**src/rtl/alu_cmd_sequencer.sv**
```systemverilog
// alu_cmd_sequencer
//   Command front-end for the memory-mapped ALU block. Takes one request per
//   valid/ready handshake, programs A, B, OPERATION and EXECUTE over the bus,
//   waits for the ALU's registered result, samples it, clears EXECUTE and then
//   presents result plus status until the consumer takes it.
// Ports
//   clk, rst_n            clock, asynchronous active-low reset
//   req_valid/req_ready   request handshake; req_a, req_b, req_op payload
//   resp_valid/resp_ready response handshake; resp_result, resp_err, resp_dz
//   enable, rd_wr, addr,  bus master side towards the ALU register map
//   wr_data
//   res_out               ALU registered result
module alu_cmd_sequencer #(
  parameter int DATA_WIDTH  = 8,
  parameter int ADDR_WIDTH  = 2,
  parameter int RES_LATENCY = 2
) (
  input  logic                    clk,
  input  logic                    rst_n,
  input  logic                    req_valid,
  output logic                    req_ready,
  input  logic [DATA_WIDTH-1:0]   req_a,
  input  logic [DATA_WIDTH-1:0]   req_b,
  input  logic [2:0]              req_op,
  output logic                    resp_valid,
  input  logic                    resp_ready,
  output logic [2*DATA_WIDTH-1:0] resp_result,
  output logic                    resp_err,
  output logic                    resp_dz,
  output logic                    enable,
  output logic                    rd_wr,
  output logic [ADDR_WIDTH-1:0]   addr,
  output logic [DATA_WIDTH-1:0]   wr_data,
  input  logic [2*DATA_WIDTH-1:0] res_out
);

  localparam int CNT_W = (RES_LATENCY > 2) ? $clog2(RES_LATENCY) : 1;

  typedef enum logic [2:0] {
    IDLE, WR_A, WR_B, WR_OP, WR_EXEC, WAIT, CLR_EXEC, RESP
  } state_t;

  state_t                  state_q, state_d;
  logic [CNT_W-1:0]        cnt_q, cnt_d;
  logic [2*DATA_WIDTH-1:0] res_q, res_d;
  logic                    err_q, err_d;
  logic                    dz_q, dz_d;

  // Latched request payload; no reset needed, only read after a handshake.
  logic [DATA_WIDTH-1:0]   a_q, b_q;
  logic [2:0]              op_q;
  logic                    accept;

  assign accept = (state_q == IDLE) && req_valid;

  // State register
  always_ff @(posedge clk or negedge rst_n) begin
    if (!rst_n) begin
      state_q <= IDLE;
      cnt_q   <= '0;
      res_q   <= '0;
      err_q   <= 1'b0;
      dz_q    <= 1'b0;
    end else begin
      state_q <= state_d;
      cnt_q   <= cnt_d;
      res_q   <= res_d;
      err_q   <= err_d;
      dz_q    <= dz_d;
    end
  end

  always_ff @(posedge clk) begin
    if (accept) begin
      a_q  <= req_a;
      b_q  <= req_b;
      op_q <= req_op;
    end
  end

  // Next-state logic
  always_comb begin
    state_d = state_q;
    cnt_d   = cnt_q;
    res_d   = res_q;
    err_d   = err_q;
    dz_d    = dz_q;
    case (state_q)
      IDLE:     if (req_valid) state_d = WR_A;
      WR_A:     state_d = WR_B;
      WR_B:     state_d = WR_OP;
      WR_OP:    state_d = WR_EXEC;
      WR_EXEC: begin
        state_d = WAIT;
        cnt_d   = CNT_W'(RES_LATENCY - 1);
      end
      WAIT: begin
        if (cnt_q == '0) begin
          // Leaving edge is RES_LATENCY edges after the EXEC write committed.
          state_d = CLR_EXEC;
          res_d   = res_out;
          err_d   = (op_q > 3'd4);
          dz_d    = (op_q == 3'd4) && (b_q == '0);
        end else begin
          cnt_d = cnt_q - 1'b1;
        end
      end
      CLR_EXEC: state_d = RESP;
      RESP:     if (resp_ready) state_d = IDLE;
      default:  state_d = IDLE;
    endcase
  end

  // Output decode; bus defaults to the idle encoding
  always_comb begin
    enable  = 1'b0;
    rd_wr   = 1'b1;
    addr    = '0;
    wr_data = '0;
    case (state_q)
      WR_A: begin
        enable = 1'b1; rd_wr = 1'b0; addr = ADDR_WIDTH'(0); wr_data = a_q;
      end
      WR_B: begin
        enable = 1'b1; rd_wr = 1'b0; addr = ADDR_WIDTH'(1); wr_data = b_q;
      end
      WR_OP: begin
        enable = 1'b1; rd_wr = 1'b0; addr = ADDR_WIDTH'(2); wr_data = DATA_WIDTH'(op_q);
      end
      WR_EXEC: begin
        enable = 1'b1; rd_wr = 1'b0; addr = ADDR_WIDTH'(3); wr_data = DATA_WIDTH'(1);
      end
      CLR_EXEC: begin
        enable = 1'b1; rd_wr = 1'b0; addr = ADDR_WIDTH'(3); wr_data = '0;
      end
      default: ;
    endcase
  end

  // State decodes IDLE during reset, so ready is gated by rst_n explicitly.
  assign req_ready   = (state_q == IDLE) && rst_n;
  assign resp_valid  = (state_q == RESP);
  assign resp_result = res_q;
  assign resp_err    = err_q;
  assign resp_dz     = dz_q;

endmodule
```
**config.mk**
```make
export PLATFORM = ihp-sg13g2
export DESIGN_NAME = alu_cmd_sequencer
export DESIGN_NICKNAME = d
export VERILOG_FILES = /design/src/rtl/alu_cmd_sequencer.sv
export SDC_FILE = /design/constraint.sdc
export NUM_CORES = 1
export LEC_CHECK = 0
export ABC_AREA = 1
export ABC_CLOCK_PERIOD_IN_PS = 2600
export BUFFER_PORTS_ARGS = -buffer_cell sg13g2_buf_2
export CAP_MARGIN = 10
export CORE_MARGIN = 22
export CORE_UTILIZATION = 51
export DETAILED_ROUTE_END_ITERATION = 6
export PLACE_DENSITY = 0.92
export SYNTH_ARGS = -nofsm -noshare
export SYNTH_HDL_FRONTEND = slang
export SYNTH_SLANG_ARGS = --single-unit
export TNS_END_PERCENT = 1
```
**constraint.sdc**
```tcl
create_clock -name clk -period 2.6 [get_ports clk]
set_input_delay 0.26 -clock clk [delete_from_list [all_inputs] [get_ports clk]]
set_output_delay 0.26 -clock clk [all_outputs]
set_load 0.03 [all_outputs]
```
# --- After elaboration in Yosys (flattened, before gate mapping) ---
# Cells that the tools add are included.
word_totals:
  regBits: 41
  out_inout_bits: 32
  inputBits: 39
  elab_cells: 42
op_classes:
  n_mux: 10
  bitwise: 1
  n_addsub: 1
  reduce_logical: 10
  n_eq_ne: 11
  magnitude_cmp: 1
ops:
  columns: ["op", "n"]
  rows:
  - ["8-bit one-hot mux with 4 select lines", 1]
  - ["3-bit one-hot mux with 8 select lines", 1]
  - ["3-bit == test, second input constant", 5]
  - ["3-bit 2-to-1 mux", 3]
  - ["8-bit zero test", 1]
  - ["3-bit by 2-bit == test with 1-bit output, second input constant", 2]
  - ["2-bit one-hot mux with 3 select lines", 1]
  - ["5-bit OR reduction", 1]
  - ["2-bit != test, second input constant", 2]
  - ["3-bit by 1-bit == test with 1-bit output, second input constant", 1]
  - ["3-bit greater-than comparator, second input constant", 1]
  - ["1-bit logical AND", 3]
  - ["3-bit zero test", 1]
  - ["1-bit 2-to-1 mux", 3]
  - ["3-bit AND reduction", 1]
  - ["2-bit by 1-bit != test with 1-bit output, second input constant", 1]
  - ["1-bit one-hot mux with 2 select lines", 1]
  - ["2-bit AND reduction", 1]
  - ["2-bit nonzero test", 1]
  - ["2-bit OR reduction", 1]
  - ["1-bit inverter", 1]
  - ["1-bit subtractor, second input constant", 1]

# --- Logic depth before layout (Yosys ltp) ---
# Gate-level depths: netlist of the first run.
depth:
  ltp_word: 3
  ltp_mapped: 7
  depth_no_buf: 6

# --- Least setup slack after synthesis of the first run ---
# OpenSTA, ideal clock, no wires.
synth_path:
  path_kind: "reg2out"
  from: "register state_q[0]"
  to: "output port wr_data[3]"
  required_ns: 2.340
  t_arrival_ns: 0.850
  slack_ns: 1.490
  path_stages_with_launch: 6
  cell_sequence: "dfrbpq_1 buf_8 inv_4 nor3_1 inv_1 o21ai_1"
synth_via:
  elab_chain_cells: 2
  elab_cells_between_ends: 5
synth_lines:
  columns: ["item", "line", "text"]
  rows:
  - ["from (decl)", "43", "state_t state_q, state_d;"]
  - ["from (signal assigned)", "65", "state_q <= state_d;"]
  - ["3-bit == test, or another cell as far along", "120", "case (state_q)"]
  - ["8-bit one-hot mux with 4 select lines (*)", "120", null]
  - ["to (decl)", "33", "output logic [DATA_WIDTH-1:0] wr_data,"]
# Every way passes the cells marked *; elsewhere a longest branch is shown, timed or not.

# --- Worst setup path after layout of the first run ---
layout_path:
  from: "register state_q[2]"
  to: "output port wr_data[5]"
# The elaborated chain is that of the path after synthesis.

==> results of run 1 <==
power by group through the flow:
stage	clock network (mW)	registers (mW)	logic, mW
after floorplan	0	1.45	0.542
after global placement	0	1.35	0.889
after detailed placement	0	1.37	0.904
after CTS	0.288	1.36	0.911
after global routing	0.312	1.38	0.993
final	0.281	1.36	0.901
layer usage:
layer   GRT usage (%)  wire, microns
Metal5              0              0
Metal2           14.3           3370
Metal3           11.2           3730
Metal4              0             77
final cells by class:
| cell class | count | area (sq um) | share of cell area [%] |
|---|---|---|---|
| clock buffer | 9 | 131 | 2.93 |
| clock inverter | 7 | 38.1 | 0.856 |
| inverter | 45 | 252 | 5.66 |
| multi-input combinational | 136 | 1150 | 25.8 |
| sequential | 41 | 2010 | 45.1 |
| tie | 19 | 138 | 3.10 |
| timing repair buffer | 84 | 737 | 16.5 |
stage by stage:
step	util, %	instance area, sq um	instances	setup WS [ps]	hold slack, ps
4_1_cts	64.1	4450	341	1090	183
3_5_place_dp	61.7	4280	325	1300	285
3_3_place_gp	61.7	4280	325	1330	280
5_1_grt	64.1	4450	341	1000	172
6_report	64.1	4450	341	1070	193
2_1_floorplan	-	3720	250	1490	268
sequential cells by signal (all words and copies together) (netlist names):
register	flops
resp_result	16
a_q	8
b_q	8
op_q	3
state_q	3
cnt_q	1
resp_dz	1
resp_err	1
worst max-delay path, stage by stage (launching register included):
cell	delay [ps]
dfrbpq_1	250
nor3_1	300
inv_1	200
o21ai_1	140
buf_2	150
cells by family (layout without fill, tap and decap cells):
logic type / after synthesis / after routing / synth area share [%]
XOR/XNOR: 1 / 1 / 0.405
AO/OA/AOI/OAI: 47 / 47 / 11.9
buffers and inverters: 54 / 145 / 11.7
AND/OR/NAND/NOR: 88 / 88 / 19.7
flip-flops: 41 / 41 / 56.0
other: 1 / 19 / 0.202
final timing paths:
path / start / to / slack [ps] / depth (start not counted)
worst max-delay path: state_q[2] / wr_data[5] / 1070 / 4
min in group asynchronous: rst_n / resp_result[9] / 230 / 1
worst min register to register: a_q[7] / a_q[7] / 300 / 2
worst min-delay path: res_out[1] / resp_result[1] / 190 / 3
worst max register to register: state_q[1] / resp_result[15] / 1260 / 8
max in group asynchronous: rst_n / resp_result[2] / 1860 / 3
layout by cell type, fill, tap and decap left out, types with 2 or more instances in the layout:
| cell | instances |
|---|---|
| buf_2 | 70 |
| nand2_1 | 50 |
| inv_1 | 50 |
| dfrbpq_1 | 41 |
| o21ai_1 | 38 |
| tiehi | 19 |
| nor2_1 | 17 |
| buf_1 | 14 |
| a21oi_1 | 9 |
| buf_4 | 9 |
| nand3_1 | 8 |
| nand2_2 | 5 |
| nor3_1 | 2 |
| nor3_2 | 2 |
==> results.md, run 1 <==
* CTS tree: built
* DRC at 0
* Final Cycle Share at around three fifths
* Row count at 22
* Share of cells above drive strength 1 at approximately a quarter
* Power Total at 2.54 mW
* Die area at roughly 16000 sq um
* Routed vias at 1686
* Worst Setup Path Type: register to primary output
* Global-route wire length before repair at approximately 11000 microns
* Status: finished, final reports clean
* Most frequent cell after synthesis: nand2_1
* Seq pwr share at 53.5%
* Clk pin slew, worst setup/hold paths at about 40 ps
* Avg WL per Cell at 21.0 microns
* Setup Viol. Count Final at 0
* ANT nets after route at 0
* Filler Cell Count at between 300 and 400
* Final min period at 1530 ps
* IO Count at 71
* Initial antenna violation count at 0
* Well Taps at 0
* Worst slew pin tran at ~310 ps
* Max-Cap Viols at 0
* Vias per cell at around 4.9
* Clock skew at around 7 ps
* Final hold vios at 0
* Top-area cell type share of the netlist area at ~56%
* Synth warn at 1
* LEAKAGE at about 180 nW
* Gr usage total at approximately 6.3%
* Die width at around 130 microns
* Clk buf depth at 2
* Max-fanout violation count at 0
* CP endpoint kind: primary output
* Sw frac at 33.6%
* TritonRoute pass-1 iters at 4
* Grt total ovfl at 0
* CTS root buf: buf_4
* CORE AREA at 6950 sq um
* Mean Syn Cell Area at roughly 15 sq um
* #FFs+latches synth at just over 40
* Port bufs at 70
* Synth Cell Area at 3590 sq um
* Main synth FF type: dfrbpq_1
* N_diodes at 0
* Leading area contributor after synthesis: dfrbpq_1
* Cts hold-fix bufs at 0
* Crit Path Max Fanout at 8
* Sequential-to-total area share from yosys stat at between 50% and 60%
* Count of cell types in the netlist at 21
* Area grow syn2layout at 24.2%
* Largest net degree at the start of global routing at 9
* Clock network power share at 11.1%
* CP Launch Type: register
* RSZ-0062 raised after global routing: no
* DPL Wire Length at 5910 microns
* Vert. Die Dim at between 100 and 150 microns
* Peak Freq at 0.656 GHz
* Net Switching at about 0.85 mW
* Post-synth top cells: 50 x nand2_1, 43 x inv_1, 41 x dfrbpq_1
* Post-CTS setup buffers at 0
* CTS H-tree depth at 3
* Final wirelength at 7170 microns
* VDD IR max at 7690 uV
* CP required at about 2300 ps
* Comb pwr share at 35.4%
* PwrDens at roughly 570 nW/um^2
* Max_slew headroom at 87.6%
* Clock latency on the worst-skew pair at about 230 ps
* Total CTS buffers at 9
* 1st-iter DRT viols at 65
* Mapped Cells at 232
* Critical path arrival at about 1300 ps
* Synth area leaders: dfrbpq_1 56%, nand2_1 10%, o21ai_1 9.6%, inv_1 6.5%, nor2_1 3.4%
* Int Power at 1.69 mW
* Hold Path Class: primary input to register
* Vias in the first global route at roughly 1800
* Initial Util at 51.6%
* CTS-repair resized insts at 0
* Setup TNS at 0 ps
* Final Max Tran Viols at 0
* GP Congestion at approximately 0.56
* Nets@finish at approximately 380
* CTS Sinks at between 40 and 50
Note: power is estimated with default switching activity, not from simulation.
==> inputs of run 2 (changes only) <==
--- a/config.mk
+++ b/config.mk
@@ -6,13 +6,13 @@
 export NUM_CORES = 1
 export LEC_CHECK = 0
 export ABC_AREA = 1
-export ABC_CLOCK_PERIOD_IN_PS = 2600
+export ABC_CLOCK_PERIOD_IN_PS = 1200
 export BUFFER_PORTS_ARGS = -buffer_cell sg13g2_buf_2
 export CAP_MARGIN = 10
 export CORE_MARGIN = 22
-export CORE_UTILIZATION = 51
+export CORE_UTILIZATION = 46
 export DETAILED_ROUTE_END_ITERATION = 6
-export PLACE_DENSITY = 0.92
+export PLACE_DENSITY = 0.88
 export SYNTH_ARGS = -nofsm -noshare
 export SYNTH_HDL_FRONTEND = slang
 export SYNTH_SLANG_ARGS = --single-unit
==> constraint.sdc (replaced) <==
create_clock -name clk -period 1.2 [get_ports clk]
set_input_delay 0.12 -clock clk [delete_from_list [all_inputs] [get_ports clk]]
set_output_delay 0.12 -clock clk [all_outputs]
set_load 0.03 [all_outputs]
==> results.md, run 2 (synthesis gave the netlist of run 1 again) <==
* Status: finished, final reports clean
* 1st-iter DRT viols at between 100 and 150
* FF-to-FF Start: state_q[0]
* RSZ-0062 raised after global routing: yes
* Clk pin slew, worst setup/hold paths at ~40 ps
* Final Util at approximately three fifths
* Well Taps at 0
* Vias in the first global route at approximately 1800
* Routed vias at around 1700
* Routed wl Metal4 at approximately 120 microns
* Vias per cell at 4.91
* Max_slew headroom at 91.0%
* Clk buf depth at 2
* N_diodes at 0
* Final hold vios at 0
* Vert. Die Dim at about 130 microns
* CTS tree: built
* CTS root buf: buf_4
* Final wirelength at about 7300 microns
* Row count at 23
* R2R cell count at 7
* Final min period at 1120 ps
* TritonRoute pass-1 iters at 4
* DRT Metal2 WL at between 3000 and 4000 microns
* DR WL Metal3 at about 3600 microns
* CP Launch Type: register
* DP Worst Slack at around 160 ps
* Critical path arrival at 1000 ps
* Total CTS buffers at 9
* GP Congestion at about 0.58
* Final Cycle Share at between 90% and 100%
* FF-to-FF setup slack at 180 ps
* Gr usage total at between 5 and 6%
* Max-Cap Viols at 0
* Setup Viol. Count Final at 0
* Hold Path Sink: resp_result[15]
* Area grow syn2layout at 27.0%
* Die area at 17500 sq um
* LEAKAGE at between 200 and 250 nW
* CTS H-tree depth at 3
* Final cell count without fillers at approximately 350
* PwrDens at about 1200 nW/um^2
* CTS Sinks at slightly above 40
* Initial Util at a little under half
* DRC at 0
* Commonest non-fill, non-tap cell in the layout: buf_2
* IO Count at 71
* Peak Freq at between 0.8 and 0.9 GHz
* Post-DP Area at approximately 4300 sq um
* Worst hold slack at ~64 ps
* Initial antenna violation count at 0
* Max-fanout violation count at 0
* Setup TNS at 0 ps
* Clock latency on the worst-skew pair at 220 ps
* Final Max Tran Viols at 0
* CP required at 1080 ps
* Worst slew pin tran at about 230 ps
* CP endpoint kind: primary output
* Largest net degree at the start of global routing at 9
* Number of flip-flops in the largest register at 16
* RR Endpoint: a_q[5]
* Worst Setup Path Type: register to primary output
* Highest-count cells in the layout ignoring fill and taps: 74 x buf_2, 50 x nand2_1, 49 x inv_1, 38 x o21ai_1, 38 x dfrbpq_1
* Cells after DPL at 330
* Grt total ovfl at 0
* Final worst slack at between 80 and 90 ps
* Die width at between 100 and 150 microns
* DPL Wire Length at 5980 microns
* Worst hold start: res_out[15]
* CORE AREA at between 7000 and 8000 sq um
* Nets@finish at about 380
* Clock skew at around 5.3 ps
* Hold Path Class: primary input to register
* Power Total at ~5.6 mW
* WHS Path Cells at 3
* VDD IR max at 7700 uV
* Cts hold-fix bufs at 0
* Global-route wire length before repair at about 11000 microns
* ANT nets after route at 0
* Share of cells above drive strength 1 at between 20% and 30%
* Crit Path Max Fanout at 8
* Final instance area at 4550 sq um
* Port bufs at 70
* Avg WL per Cell at about 21 microns
## run 2: power by group
part           switching, mW  total [mW]  internal, mW
sequential             0.260        2.97          2.71
clock                  0.310       0.603         0.293
combinational           1.31        2.04         0.730
## run 2: worst max-delay path by stage
stage,start,endpoint,depth (start not counted)
finish,state_q[2],wr_data[0],5
global route,state_q[0],wr_data[4],6
CTS,state_q[1],wr_data[3],6
detailed placement,state_q[0],wr_data[3],5
global placement,state_q[0],wr_data[5],5
floorplan,state_q[0],wr_data[3],5
## run 2: cell type report
| type | count | area, sq um |
|---|---|---|
| Inverter | 45 | 254 |
| Clock inverter | 7 | 38.1 |
| Fill cell | 429 | 3080 |
| Tie cell | 19 | 138 |
| Clock buffer | 9 | 131 |
| Timing Repair Buffer | 92 | 818 |
| Sequential cell | 41 | 2010 |
| Multi-Input combinational cell | 136 | 1160 |
## run 2: critical path: stages, from the launching register on
cell	delay, ps
dfrbpq_2	240
nor3_2	170
buf_1	130
nand2_1	60
nand4_1	50
buf_2	130
## run 2: repair_timing
action                     CTS  global route
pin swaps                    1             1
setup endpoints to repair    8            10
resized for setup            4             4
setup buffers                1             2
## run 2: metal layers
layer	global-route usage, %	vias up	share of wire (%)
Metal5	0	-	0
Metal4	0	0	1.7
Metal3	10.2	23	49
Metal2	14.1	727	49
Metal1	-	964	-
